File: src/rtl/sweep_sampler_pkg.sv
// rtl/sweep_sampler_pkg.sv - shared state encoding and address stepping for the sweep sampler
package sweep_sampler_pkg;

    localparam int STATE_W = 2;

    typedef enum logic [STATE_W-1:0] {
        IDLE   = 2'b00,
        SAMPLE = 2'b01,
        HOLD   = 2'b10,
        DONE   = 2'b11
    } state_t;

    // Steps an address by one in the given direction, wrapping modulo 2^width.
    // Carried at 64 bits so any address width up to 64 can share one helper.
    function automatic logic [63:0] next_addr(input logic [63:0] cur,
                                              input logic        down,
                                              input int unsigned width);
        logic [63:0] mask;
        mask = (width >= 64) ? '1 : ((64'd1 << width) - 64'd1);
        return (down ? (cur - 64'd1) : (cur + 64'd1)) & mask;
    endfunction

endpackage

File: src/rtl/sweep_hold_timer.sv
// rtl/sweep_hold_timer.sv - loadable down-counter timing the extra cycles spent on one address
module sweep_hold_timer
    import sweep_sampler_pkg::*;
#(
    parameter int HOLD_W = 8
) (
    input  logic              iClock,
    input  logic              iReset,
    input  logic              load,
    input  logic [HOLD_W-1:0] value,
    output logic              expired
);

    logic [HOLD_W-1:0] count;

    // Load the remaining hold length, then count down and park at zero.
    always_ff @(posedge iClock) begin
        if (iReset) begin
            count <= '0;
        end else if (load) begin
            count <= value;
        end else if (count != '0) begin
            count <= count - HOLD_W'(1);
        end
    end

    // A count of one marks the final hold cycle of the current address.
    assign expired = (count == HOLD_W'(1));

endmodule

File: src/rtl/sweep_sampler.sv
// rtl/sweep_sampler.sv - address sweep generator with hold, re-sweep, abort; SWEEP_SAMPLER_BIDIR_EN enables down-sweeps
module sweep_sampler
    import sweep_sampler_pkg::*;
#(
    parameter int ADDR_W = 16,
    parameter int HOLD_W = 8,
    parameter int PASS_W = 8
) (
    input  logic              iClock,
    input  logic              iReset,
    input  logic              iStartSignal,
    input  logic              iAbort,
    input  logic [ADDR_W-1:0] iStartAddr,
    input  logic [ADDR_W-1:0] iEndAddr,
    input  logic [HOLD_W-1:0] iHoldCycles,
    input  logic              iContinuous,
    output logic [ADDR_W-1:0] oAddress,
    output logic              oSampleStrobe,
    output logic              oBusy,
    output logic              oFinished,
    output logic [PASS_W-1:0] oPassCount
);

    state_t            state;
    state_t            state_next;

    logic [ADDR_W-1:0] start_q;
    logic [ADDR_W-1:0] end_q;
    logic [HOLD_W-1:0] hold_q;
    logic              down_q;
    logic              down_d;

    logic [ADDR_W-1:0] addr_d;
    logic              cfg_load;
    logic              timer_load;
    logic              timer_expired;
    logic              advance;
    logic              pass_inc;

`ifdef SWEEP_SAMPLER_BIDIR_EN
    assign down_d = (iEndAddr < iStartAddr);
`else
    assign down_d = 1'b0;
`endif

    sweep_hold_timer #(
        .HOLD_W (HOLD_W)
    ) u_hold_timer (
        .iClock  (iClock),
        .iReset  (iReset),
        .load    (timer_load),
        .value   (hold_q - HOLD_W'(1)),
        .expired (timer_expired)
    );

    // State register.
    always_ff @(posedge iClock) begin
        if (iReset) begin
            state <= IDLE;
        end else begin
            state <= state_next;
        end
    end

    // Next state, next address and datapath strobes; abort overrides everything.
    always_comb begin
        state_next = state;
        addr_d     = oAddress;
        cfg_load   = 1'b0;
        timer_load = 1'b0;
        advance    = 1'b0;
        pass_inc   = 1'b0;

        case (state)
            IDLE: begin
                if (iStartSignal) begin
                    state_next = SAMPLE;
                    addr_d     = iStartAddr;
                    cfg_load   = 1'b1;
                end
            end
            SAMPLE: begin
                if (hold_q > HOLD_W'(1)) begin
                    state_next = HOLD;
                    timer_load = 1'b1;
                end else begin
                    advance = 1'b1;
                end
            end
            HOLD: begin
                if (timer_expired) begin
                    advance = 1'b1;
                end
            end
            DONE: begin
                if (iContinuous) begin
                    state_next = SAMPLE;
                    addr_d     = start_q;
                end else begin
                    state_next = IDLE;
                end
            end
            default: begin
                state_next = IDLE;
            end
        endcase

        if (advance) begin
            if (oAddress == end_q) begin
                state_next = DONE;
            end else begin
                state_next = SAMPLE;
                addr_d     = ADDR_W'(next_addr(64'(oAddress), down_q, ADDR_W));
            end
        end

        if (iAbort && (state != IDLE)) begin
            state_next = IDLE;
            addr_d     = oAddress;
            timer_load = 1'b0;
        end

        pass_inc = (state_next == DONE);
    end

    // Registered outputs follow the next state; configuration latches on start.
    always_ff @(posedge iClock) begin
        if (iReset) begin
            oAddress      <= '0;
            oSampleStrobe <= 1'b0;
            oBusy         <= 1'b0;
            oFinished     <= 1'b0;
            oPassCount    <= '0;
            start_q       <= '0;
            end_q         <= '0;
            hold_q        <= HOLD_W'(1);
            down_q        <= 1'b0;
        end else begin
            oAddress      <= addr_d;
            oSampleStrobe <= (state_next == SAMPLE);
            oBusy         <= (state_next != IDLE);
            oFinished     <= (state_next == DONE);
            if (cfg_load) begin
                start_q    <= iStartAddr;
                end_q      <= iEndAddr;
                hold_q     <= (iHoldCycles == '0) ? HOLD_W'(1) : iHoldCycles;
                down_q     <= down_d;
                oPassCount <= '0;
            end else if (pass_inc && (oPassCount != '1)) begin
                oPassCount <= oPassCount + PASS_W'(1);
            end
        end
    end

endmodule

File: config.mk
export PLATFORM = asap7
export DESIGN_NAME = sweep_sampler
export DESIGN_NICKNAME = d
export VERILOG_FILES = /design/src/rtl/sweep_sampler_pkg.sv /design/src/rtl/sweep_hold_timer.sv /design/src/rtl/sweep_sampler.sv
export SDC_FILE = /design/constraint.sdc
export NUM_CORES = 1
export LEC_CHECK = 0
export ABC_AREA = 1
export BUFFER_PORTS_ARGS = -buffer_cell BUFx2_ASAP7_75t_R
export CELL_PAD_IN_SITES_DETAIL_PLACEMENT = 1
export CELL_PAD_IN_SITES_GLOBAL_PLACEMENT = 2
export CORE_MARGIN = 2
export CORE_UTILIZATION = 34
export CORNER = WC
export DETAILED_ROUTE_END_ITERATION = 8
export PLACE_DENSITY = 0.79
export SLEW_MARGIN = 20
export SYNTH_ARGS = -nofsm -noshare
export SYNTH_HDL_FRONTEND = slang
export SYNTH_SLANG_ARGS = --single-unit
export TNS_END_PERCENT = 50
File: constraint.sdc
# times in ps, capacitances in fF
create_clock -name iClock -period 390 [get_ports iClock]
set_clock_uncertainty 10 [all_clocks]
set_input_delay 19.5 -clock iClock [delete_from_list [all_inputs] [get_ports iClock]]
set_output_delay 19.5 -clock iClock [all_outputs]
set_load 2 [all_outputs]
Word-level counts from Yosys, hierarchy flattened
Index checks and enable logic that the tools add are counted.
- $mul: 0
- bitwise logic cells: 0
- magnitude comparators: 1
- shift operators: 0
- add/sub/neg operators: 4
- multiplexer cells: 23
- reductions and logical operators: 9
- divide/modulo/power cells: 0
- equal/unequal tests: 8
- operator list (kind ; number):
    2-to-1 mux 16 bit ; 4
    case mux 16 bit (2 select lines) ; 1
    2-to-1 mux 8 bit ; 3
    adder 16 x 1 -> 16 bit, second input constant ; 1
    equality test 16 bit ; 1
    subtractor 8 x 1 -> 8 bit, second input constant ; 2
    2-to-1 mux 2 bit ; 5
    adder 8 x 1 -> 8 bit, second input constant ; 1
    equality test 8 x 1 -> 1 bit, second input constant ; 1
    greater-than comparator 8 x 1 -> 1 bit, second input constant ; 1
    logical NOT 8 bit ; 1
    2-to-1 mux 1 bit ; 8
    inequality test 8 bit, second input constant ; 1
    nonzero test 8 bit ; 1
    equality test 2 bit, second input constant ; 3
    case mux 2 bit (3 select lines) ; 1
    nonzero test 2 bit ; 3
    equality test 2 x 1 -> 1 bit, second input constant ; 2
    logical AND 1 bit ; 2
    logical NOT 2 bit ; 1
    case mux 1 bit (2 select lines) ; 1
    OR reduction 2 bit ; 1
- register bits: 77
- input bits: 45
- output and inout port bits: 27
- bits in latches: 0
- bits in writable memories: 0
- logic and storage cells: 55
- memories: 0
- memory bits (read-only): 0

Logic depth before layout (Yosys ltp)
Gate-level depths: netlist (run 1).
- word-level depth: 7
- depth in mapped cells: 11

Modules after synthesis
A second synthesis (run 1) with hierarchy kept.
- cells, all modules: 626
- area, all modules: 76.458 sq um
- modules (own cells, without submodules) (module ; sequential area each (sq um) ; area an instance (sq um) ; cells an instance ; times used):
    sweep_sampler ; 20.120 ; 67.374 ; 555 ; 1
    sweep_hold_timer ; 2.333 ; 9.083 ; 71 ; 1

Worst setup path after synthesis (run 1)
No wires, ideal clock.
- kind: register to register
- from: register state[1]
- to: register oAddress[0]
- cell stages (with the launch flop): 10
- path slack: -47.2 ps
- required time: 351.8 ps
- arrival: 399.0 ps
- period minus slack after synthesis: 437.2 ps
- cell sequence: DFFHQNx1 INVx3 NAND2x1 OR2x2 NOR2x2 NOR2x2 AOI21x1 BUFx6f AO21x1 OA21x2
- word-level cells in the longest chain between the ends: 4
- elaborated cells between the ends (all ways): 10
- RTL lines (what ; RTL line ; text):
    from (decl) ; sweep_sampler.sv:24 ; state_t state;
    from (signal assigned) ; sweep_sampler.sv:61 ; state <= state_next;
    equality test 2 bit or logical NOT 2 bit (tied branches) ; sweep_sampler.sv:74 ; case (state)
    case mux 16 bit (2 select lines) ; sweep_sampler.sv:74 ;
    2-to-1 mux 16 bit ; sweep_sampler.sv:109 ; if (oAddress == end_q) begin
    2-to-1 mux 16 bit ; sweep_sampler.sv:108 ; if (advance) begin
    to (signal assigned) ; sweep_sampler.sv:139 ; oAddress <= addr_d;
    to (decl) ; sweep_sampler.sv:17 ; output logic [ADDR_W-1:0] oAddress,
Parallel ways exist; a longest one is shown, timed or not.
A chain may end at the register's enable or synchronous reset.

Worst setup path in the final report (run 1)
- from: register end_q[12]
- to: register oPassCount[1]
- word-level cells in the longest chain between the ends: 6
- RTL lines (what ; RTL line ; text):
    from (decl) ; sweep_sampler.sv:28 ; logic [ADDR_W-1:0] end_q;
    from (signal assigned) ; sweep_sampler.sv:145 ; end_q <= iEndAddr;
    equality test 16 bit ; sweep_sampler.sv:109 ;
    2-to-1 mux 2 bit ; sweep_sampler.sv:109 ;
    2-to-1 mux 2 bit ; sweep_sampler.sv:108 ;
    2-to-1 mux 2 bit ; sweep_sampler.sv:117 ; if (iAbort && (state != IDLE)) begin
    equality test 2 bit ; sweep_sampler.sv:123 ; pass_inc = (state_next == DONE);
    logical AND 1 bit ; sweep_sampler.sv:149 ; end else if (pass_inc && (oPassCount != '1)) begin
    to (signal assigned) ; sweep_sampler.sv:150 ; oPassCount <= oPassCount + PASS_W'(1);
    to (decl) ; sweep_sampler.sv:21 ; output logic [PASS_W-1:0] oPassCount
No other way between the ends.

==> results.toml, run 1 <==
[place]
hpwl_um = 1370
placed_cell_area_um2 = 85.4
place.gp.congestion = 0.555
pre_cts_ws_ps = -51.4
io_buffers = 71

[worst_hold_path]
hold_path_class = "in2reg"
holdCritStartpoint = "iReset"

[grt]
grt_start_max_net_pins = 25
grt_pass1_vias = 5925
grt_usage_pct = 6.70
grt_pass1_wl_um = 2970
grt-ovfl-total = 0

[detailed_routing]
drtIter0Drc = 84
wl_um = 1840
ant_nets = 0
vias = 5773
drtPass1Iterations = 4
routedWlPerCell_um = 1.93
viasPerCell = 6.07
drc = 0

[yosys]
synth_cell_types = 37
synthArstFlopShare_pct = 0
synthFlopType = "DFFHQNx1"
synthesis.nets = 606
netlist_area_um2 = 69.9
yosysSeqAreaShare_pct = 32.1
netlist_instances = 561
syn_avg_cell_area_um2 = 0.125
synth_seq_cells = 77
ys.warnings.count = 1

[clocking]
h-tree-depth = 3
clock_latency_ps = 93
cts-root-buf = "BUFx4"
cts_max_path_buffers = 2
clkSinkCount = 77
cts_buffers = 9
cts_tree = "done"
clk_pin_slew_ps = 36

[timing]
max_freq_mhz = 2320
final_hold_viol_count = 0
tightest_slew_ps = 151
rsz0062_at_grt = "true"
setup_viol = 27
slew_headroom_pct = 52.8
fin_crit_sh_pct = 111
setup_ws_ps = -41.1
finalCriticalPeriod_ps = 431
drv_slew = 0

[floorplanning]
die-area_um2 = 336
coreArea_um2 = 200
io_pins = 72
num_rows = 52
start_util_pct = 34.9
fp.dieW_um = 18.3
die_h_um = 18.3

[power]
irDropWorstVdd_v = 0.00191
p_leak_nw = 1230
power.density_nw_per_um2 = 6640

[finish]
fillers = 1441
final_nets = 890
area_delta_synth_final_pct = 37.8
drive_gt1_share_pct = 48.5
layout_commonest_cell = "BUFx2"
n_antenna_cell = 0
layout_common_cells = "BUFx2, INVx1, DFFHQNx1, AO21x1, NAND2x1"
final_area_um2 = 96.3

[critical_path]
critPathArrivalTime_ps = 490
regToRegStartpoint = "end_q[12]"
path_max_fanout = 8
start_kind = "flop"
end_kind = "flop"
crit_required_ps = 449
crit_path_start = "end_q[12]"
critPathKind = "reg2reg"

[flow_run]
max_cap_violations = 0

[status]
status = "finished, violations left"
violations = "negative setup slack"
==> flip-flops by register name, summed over array words and instances, names as in the netlist, 2 cells and up <==
register            count
oPassCount              8
oAddress               16
end_q                  16
u_hold_timer.count      8
state                   2
hold_q                  8
start_q                16
==> synth_stat cells, types with 7 or more instances <==
| master | number | share of area [%] |
|---|---|---|
| INVx1 | 79 | 4.9 |
| DFFHQNx1 | 77 | 32 |
| AO21x1 | 50 | 6.3 |
| NAND2x1 | 46 | 5.8 |
| NOR2x1 | 39 | 4.9 |
| AOI21x1 | 38 | 6.3 |
| AO22x1 | 29 | 5.4 |
| AND3x1 | 27 | 3.4 |
| XOR2x2 | 25 | 5.7 |
| OA21x2 | 19 | 2.8 |
| AND2x2 | 18 | 2.3 |
| BUFx2 | 17 | 1.8 |
| OAI21x1 | 17 | 2.8 |
| NAND3x1 | 12 | 2.8 |
| OAI22x1 | 10 | 2.1 |
| INVx2 | 7 | 0.58 |
| NOR2x2 | 7 | 1.5 |
| XOR2x1 | 7 | 1.8 |
==> layout make-up <==
type                       instances  area, um^2  share of cell area, %
timing repair buffer             298        23.5                   24.3
inverter                          88        4.08                   4.24
clock buffer                      13        1.65                   1.71
sequential                        77        22.5                   23.3
tap                              104        3.03                   3.15
multi-input combinational        371        41.7                   43.3
==> critical path, cell delays in order (launching register included) <==
cell and delay [ps]:
DFFHQNx1 91, XOR2x2 60, NOR2x1 18, NAND2x1 24, NOR2x1 27, INVx1 21, OAI21x1 21, BUFx3 38
NAND3x2 45, OAI21x1 28, AOI21x1 20
==> cell families after synthesis <==
family | Yosys count | share of synthesized area (%)
AOI/OAI and AO/OA | 169 | 26.9
xor gates and xnor gates | 32 | 7.49
buffers and inverters | 113 | 9.18
DFF | 77 | 32.1
and+or+nand+nor | 170 | 24.3
==> layer usage <==
layer  routed length (um)  GRT usage (%)  up-vias
M7                      0              0        -
M6                      0              0        0
M1                      -              -     2395
M5                     47           1.72        0
M2                    737           14.4     3144
M4                    111           1.87       48
M3                    944           14.3      186
==> report_power, final <==
group | total (mW) | internal, mW | leakage, nW | switching, mW
registers | 0.233 | 0.217 | 209 | 0.0153
clock network | 0.124 | 0.0613 | 29.5 | 0.0624
logic | 0.284 | 0.146 | 991 | 0.136
total | 0.640 | 0.425 | 1230 | 0.214
==> final timing paths <==
path / end / slack, ps / cells past startpoint
max: oPassCount[1] / -41 / 10
min: u_hold_timer.count[2] / 15 / 5
max reg2reg: oPassCount[1] / -41 / 10
min reg2reg: start_q[8] / 66 / 1
==> repair_timing <==
action | in CTS | in global routing
hold buffers | 96 | 0
resized for setup | 12 | 15
endpoints found under the hold margin | 45 | 0
setup endpoints to repair | 77 | 46
setup buffers | 9 | 5
pin swaps | 10 | 15
==> per-stage QoR <==
stage / setup TNS [ps] / hold slack [ps] / util, % / power (mW) / std cells
after floorplan: -888 / 21.0 / - / 0.428 / 561
after global placement: -1491 / 46.2 / 42.7 / 0.496 / 828
after detailed placement: -2000 / 46.6 / 42.7 / 0.499 / 828
after CTS: -1120 / 12.8 / 47.7 / 0.639 / 946
after global routing: -1525 / 12.2 / 48.1 / 0.662 / 951
final: -793 / 15.1 / 48.1 / 0.640 / 951
No activity file was read; power rests on OpenSTA's default activity.
==> run 2, diff against run 1 <==
--- a/config.mk
+++ b/config.mk
@@ -6,13 +6,13 @@
 export NUM_CORES = 1
 export LEC_CHECK = 0
 export ABC_AREA = 1
-export BUFFER_PORTS_ARGS = -buffer_cell BUFx2_ASAP7_75t_R
 export CELL_PAD_IN_SITES_DETAIL_PLACEMENT = 1
 export CELL_PAD_IN_SITES_GLOBAL_PLACEMENT = 2
 export CORE_MARGIN = 2
-export CORE_UTILIZATION = 34
+export CORE_UTILIZATION = 37
 export CORNER = WC
 export DETAILED_ROUTE_END_ITERATION = 8
+export DONT_BUFFER_PORTS = 1
 export PLACE_DENSITY = 0.79
 export SLEW_MARGIN = 20
 export SYNTH_ARGS = -nofsm -noshare
==> run 2 against run 1 <==
Effect of this change: the run ends with negative hold slack, negative setup slack unresolved; via count is 1.8% higher; largest cell class unchanged; critical path depth unchanged; worst setup slack worse by 20 ps; global-route usage up 0.79 points; sequential share of layout area grew 0.60 points; wire length up 6.3%; fmax decreased by 4.5%.
==> results.toml, run 2 (synthesized netlist as in run 1, its figures left out) <==
[worst_hold_path]
holdPathStages = 1
holdCritStartpoint = "iReset"
hold_path_class = "in2reg"
holdPathEnd = "u_hold_timer.count[1]"

[power]
p_leak_nw = 1190
p_comb_share_pct = 43.4
p_total_mw = 0.651
clkPwrFrac_pct = 20.8
power.internal_mw = 0.427
irDropWorstVdd_v = 0.00192
swShare_pct = 34.2
p_seq_share_pct = 35.8
p_sw_mw = 0.222
power.density_nw_per_um2 = 6930

[floorplanning]
die-area_um2 = 315
coreArea_um2 = 184
num_rows = 50
die_h_um = 17.7
fp.dieW_um = 17.7
io_pins = 72
start_util_pct = 37.9

[clocking]
clock_latency_ps = 95
cts_buffers = 9
cts_max_path_buffers = 2
h-tree-depth = 3
clkSinkCount = 77
cts_tree = "done"
holdBufCountCts = 116
clk_pin_slew_ps = 40
cts-root-buf = "BUFx4"

[detailed_routing]
drc = 0
drtIter0Drc = 67
viasPerCell = 6.43
wl_um = 1960
routedWlPerCell_um = 2.14
drtPass1Iterations = 4
ant_nets = 0
vias = 5875

[critical_path]
r2r_slack_ps = -62
regToRegStartpoint = "end_q[7]"
crit_required_ps = 452
critPathArrivalTime_ps = 513
critPathKind = "reg2reg"
cpPeakStageDelay_ps = 91
end_kind = "flop"
timing.rr.end = "oPassCount[3]"
crit_chain = "XOR2x2 > NOR2x1 > NAND2x1 > INVx1 > NAND2x1 > OAI21x1 > BUFx6f > NAND3x2 > OAI21x1 > AOI21x1"
start_kind = "flop"
cp_top_family = "simple AND/OR/NAND/NOR gates"
critical_path_buf_inv_count = 2
r2r_cells = 10
crit_slowest_cell = "DFFHQNx1"
path_max_fanout = 8

[place]
pre_cts_ws_ps = -49.5
io_buffers = 0
dp_cells = 759
hpwl_um = 1340
placed_cell_area_um2 = 80.7
place.gp.congestion = 0.535

[grt]
grt-ovfl-total = 0
grt_pass1_vias = 5850
grt_start_max_net_pins = 30
grt_pass1_wl_um = 3040
grt_usage_pct = 7.49

[finish]
n_antenna_cell = 0
layout_common_cells = "BUFx2, DFFHQNx1, INVx1, AO21x1, NAND2x1"
layout_commonest_cell = "BUFx2"
reg_top3 = "end_q: 16 flops, oAddress: 16 flops, start_q: 16 flops"
multi_input_area_um2 = 41.8
final_area_um2 = 93.9
fillers = 1327
regArea_um2 = 22.5
area_delta_synth_final_pct = 34.4
final_util_pct = 50.9
drive_gt1_share_pct = 47.2
final_nets = 853
finalNonFillerCells = 913

[flow_run]
max_cap_violations = 0

[timing]
slew_headroom_pct = 67.8
tightest_slew_ps = 103
drv_slew = 0
rsz0062_at_grt = "true"
final_hold_viol_count = 35
finalCriticalPeriod_ps = 452
fin_crit_sh_pct = 116
setup_ws_ps = -61.6
max_freq_mhz = 2210
holdWs_ps = -97.5
tns_ps = -1597
setup_viol = 66

[status]
status = "finished, violations left"
violations = "negative hold slack, negative setup slack"
[run 2: how the worst max path moves through the flow]
| stage | from | endpoint | slack (ps) | cells past startpoint |
|---|---|---|---|---|
| floorplan | state[0] | oAddress[9] | -44 | 10 |
| global placement | state[0] | oAddress[15] | -41 | 10 |
| detailed placement | state[0] | oPassCount[1] | -49 | 10 |
| CTS | end_q[7] | oPassCount[3] | -51 | 10 |
| global route | end_q[7] | oPassCount[3] | -74 | 10 |
| finish | end_q[7] | oPassCount[3] | -62 | 10 |
[run 2: layout make-up]
class	instances	area share, %
clock inverter	3	0.295
multi-input combinational	371	44.5
timing repair inverter	2	0.124
clock buffer	13	1.75
timing repair buffer	259	22.0
tap	100	3.10
sequential	77	23.9
inverter	88	4.39
[run 2: routing by layer]
layer	wire, um	share of wire, %	track usage, %
M4	167	8.5	2.61
M5	102	5.2	2.90
M2	743	38	15.8
M6	0	0	0
M3	943	48	15.1
M7	0	0	0
[run 2: timing repair]
action | in CTS | in global routing
pin swaps | 7 | 24
setup buffers | 9 | 11
cloned | 3 | 1
gates resized for setup | 19 | 18
setup endpoints to repair | 77 | 68
hold endpoints to repair | 73 | 36
[run 2: power groups by stage]
stage | Sequential (mW) | Clock [mW] | Combinational (mW)
after floorplan | 0.247 | 0 | 0.181
after global placement | 0.241 | 0 | 0.244
after detailed placement | 0.241 | 0 | 0.249
after CTS | 0.233 | 0.136 | 0.274
after global routing | 0.235 | 0.143 | 0.296
final | 0.233 | 0.135 | 0.283
[run 2: worst register-to-register path: cells and delay by family (launching register included)]
family                    cells  stage delay [ps]
DFF                           1               91
and+or+nand+nor               4              122
AOI/OAI and AO/OA             3               85
buffers and inverters         2               61
xor gates and xnor gates      1               59
==> run 3, diff against run 2 <==
--- a/config.mk
+++ b/config.mk
@@ -8,11 +8,11 @@
 export ABC_AREA = 1
 export CELL_PAD_IN_SITES_DETAIL_PLACEMENT = 1
 export CELL_PAD_IN_SITES_GLOBAL_PLACEMENT = 2
-export CORE_MARGIN = 2
 export CORE_UTILIZATION = 37
 export CORNER = WC
 export DETAILED_ROUTE_END_ITERATION = 8
 export DONT_BUFFER_PORTS = 1
+export GPL_TIMING_DRIVEN = 0
 export PLACE_DENSITY = 0.79
 export SLEW_MARGIN = 20
 export SYNTH_ARGS = -nofsm -noshare
==> run 3 against run 2 <==
Effect of this change: the run ends with negative setup slack unresolved; power down 5.5%; flip-flop and latch count unchanged; fmax is 1.4% higher; non-clock buffer count is 32 lower; critical endpoint is now oAddress[0].
==> results.toml, run 3 (synthesized netlist as in run 1, its figures left out) <==
[status]
status = "finished, violations left"
violations = "negative setup slack"

[finish]
layout_commonest_cell = "BUFx2"
final_nets = 819
reg_top3 = "end_q: 16 flops, oAddress: 16 flops, start_q: 16 flops"
drive_gt1_share_pct = 45.0
n_antenna_cell = 0
layout_common_cells = "BUFx2, INVx1, DFFHQNx1, AO21x1, NAND2x1"
area_delta_synth_final_pct = 31.0
final_util_pct = 49.5

[detailed_routing]
drtPass1Iterations = 4
drtIter0Drc = 129
ant_nets = 0
wl_m4_um = 134
wl_m2_um = 762
dr_wl_m3_um = 955
vias = 5699
viasPerCell = 6.49
drc = 0
routedWlPerCell_um = 2.16
wl_um = 1900

[timing]
rsz0062_at_grt = "true"
finalCriticalPeriod_ps = 445
fin_crit_sh_pct = 114
slew_headroom_pct = 63.3
drv_slew = 0
holdWs_ps = 1.75
setup_ws_ps = -55.4
setup_viol = 36
final_hold_viol_count = 0
tightest_slew_ps = 117
max_freq_mhz = 2250

[critical_path]
crit_path_start = "state[1]"
start_kind = "flop"
timing.rr.end = "oAddress[0]"
crit_end = "oAddress[0]"
r2r_slack_ps = -55
cp_top_family = "flip-flops"
cpPeakStageDelay_ps = 120
end_kind = "flop"
cp_common_cell = "NOR2x2"
critPathArrivalTime_ps = 510
critical_path_buf_inv_count = 2
regToRegStartpoint = "state[1]"
critPathKind = "reg2reg"
path_max_fanout = 10
path_depth = 9
r2r_cells = 9
crit_slowest_cell = "DFFHQNx2"
crit_chain = "INVx3 > NAND2x1 > OR2x2 > NOR2x2 > NOR2x2 > AOI21x1 > BUFx6f > AO21x1 > OA21x2"
crit_required_ps = 455

[clocking]
cts_buffers = 9
clock_latency_ps = 94
cts-root-buf = "BUFx4"
cts_max_path_buffers = 2
h-tree-depth = 3
clk_pin_slew_ps = 37
cts_tree = "done"
clkSinkCount = 77

[place]
hpwl_um = 1230
io_buffers = 0
place.gp.congestion = 0.539

[floorplanning]
io_pins = 72
coreArea_um2 = 185
num_rows = 50
fp.dieW_um = 15.7
die_h_um = 15.7
start_util_pct = 37.8
die-area_um2 = 248

[power]
power.density_nw_per_um2 = 6710
irDropWorstVdd_v = 0.00225
clkPwrFrac_pct = 19.3
p_seq_share_pct = 38.2
swShare_pct = 34.3
p_sw_mw = 0.211
p_comb_share_pct = 42.5
p_leak_nw = 1120
power.internal_mw = 0.403

[grt]
grt_pass1_vias = 5702
grt_start_max_net_pins = 12
grt_usage_pct = 9.42
grt_pass1_wl_um = 2910
grt-ovfl-total = 0

[worst_hold_path]
hold_path_class = "in2reg"
holdPathStages = 5

[flow_run]
max_cap_violations = 0
run 3: worst min path at each step:
stage,from,endpoint,slack [ps]
finish,iStartAddr[7],start_q[7],2
global route,iStartAddr[7],start_q[7],2
CTS,iStartAddr[7],start_q[7],0.03
detailed placement,iEndAddr[2],end_q[2],21
global placement,iEndAddr[11],end_q[11],21
floorplan,iEndAddr[0],end_q[0],21
run 3: worst register-to-register path, stage by stage (launching register included):
cell      delay, ps
DFFHQNx2        120
INVx3            27
NAND2x1          16
OR2x2            40
NOR2x2           19
NOR2x2           20
AOI21x1          53
BUFx6f           57
AO21x1           34
OA21x2           31
run 3: metrics by stage:
stage                     power, mW  worst slack [ps]  cells  TNS [ps]  area (um^2)
after floorplan               0.428             -43.9    561      -888         70.0
after global placement        0.450             -80.8    661     -3527         72.9
after detailed placement      0.453             -81.3    661     -3575         72.9
after CTS                     0.611             -52.7    873     -1261         90.8
after global routing          0.636             -65.2    878     -1861         91.6
final                         0.615             -55.4    878     -1369         91.6
run 3: layout make-up:
type | instances | area (um^2)
Sequential cell | 77 | 22.5
Clock buffer | 15 | 1.62
Multi-Input combinational cell | 371 | 42.1
Fill cell | 1303 | 93.6
Timing Repair Buffer | 202 | 15.4
Tap cell | 100 | 2.92
Buffer | 25 | 2.93
Inverter | 88 | 4.13
run 3: routing by layer:
| metal | vias up | share of wire (%) | global-route usage, % |
|---|---|---|---|
| M7 | - | 0 | 0 |
| M6 | 0 | 0 | 0 |
| M5 | 0 | 2.4 | 2.54 |
| M4 | 46 | 7.1 | 2.71 |
| M3 | 231 | 50 | 19.9 |
| M2 | 3168 | 40 | 20.4 |
| M1 | 2254 | - | - |
run 3: what timing repair did:
| item | in CTS | in global routing |
|---|---|---|
| gates resized for setup | 36 | 8 |
| pin swaps | 19 | 6 |
| endpoints found under the hold margin | 58 | 0 |
| setup endpoints to repair | 70 | 56 |
| hold buffers | 146 | 0 |
| setup buffers | 51 | 5 |
run 3: power groups by stage:
stage,clock (mW),combinational (mW),sequential [mW]
3_5_place_dp,0,0.201,0.251
3_3_place_gp,0,0.199,0.251
6_report,0.119,0.261,0.235
5_1_grt,0.126,0.274,0.236
4_1_cts,0.121,0.255,0.235
2_1_floorplan,0,0.181,0.247
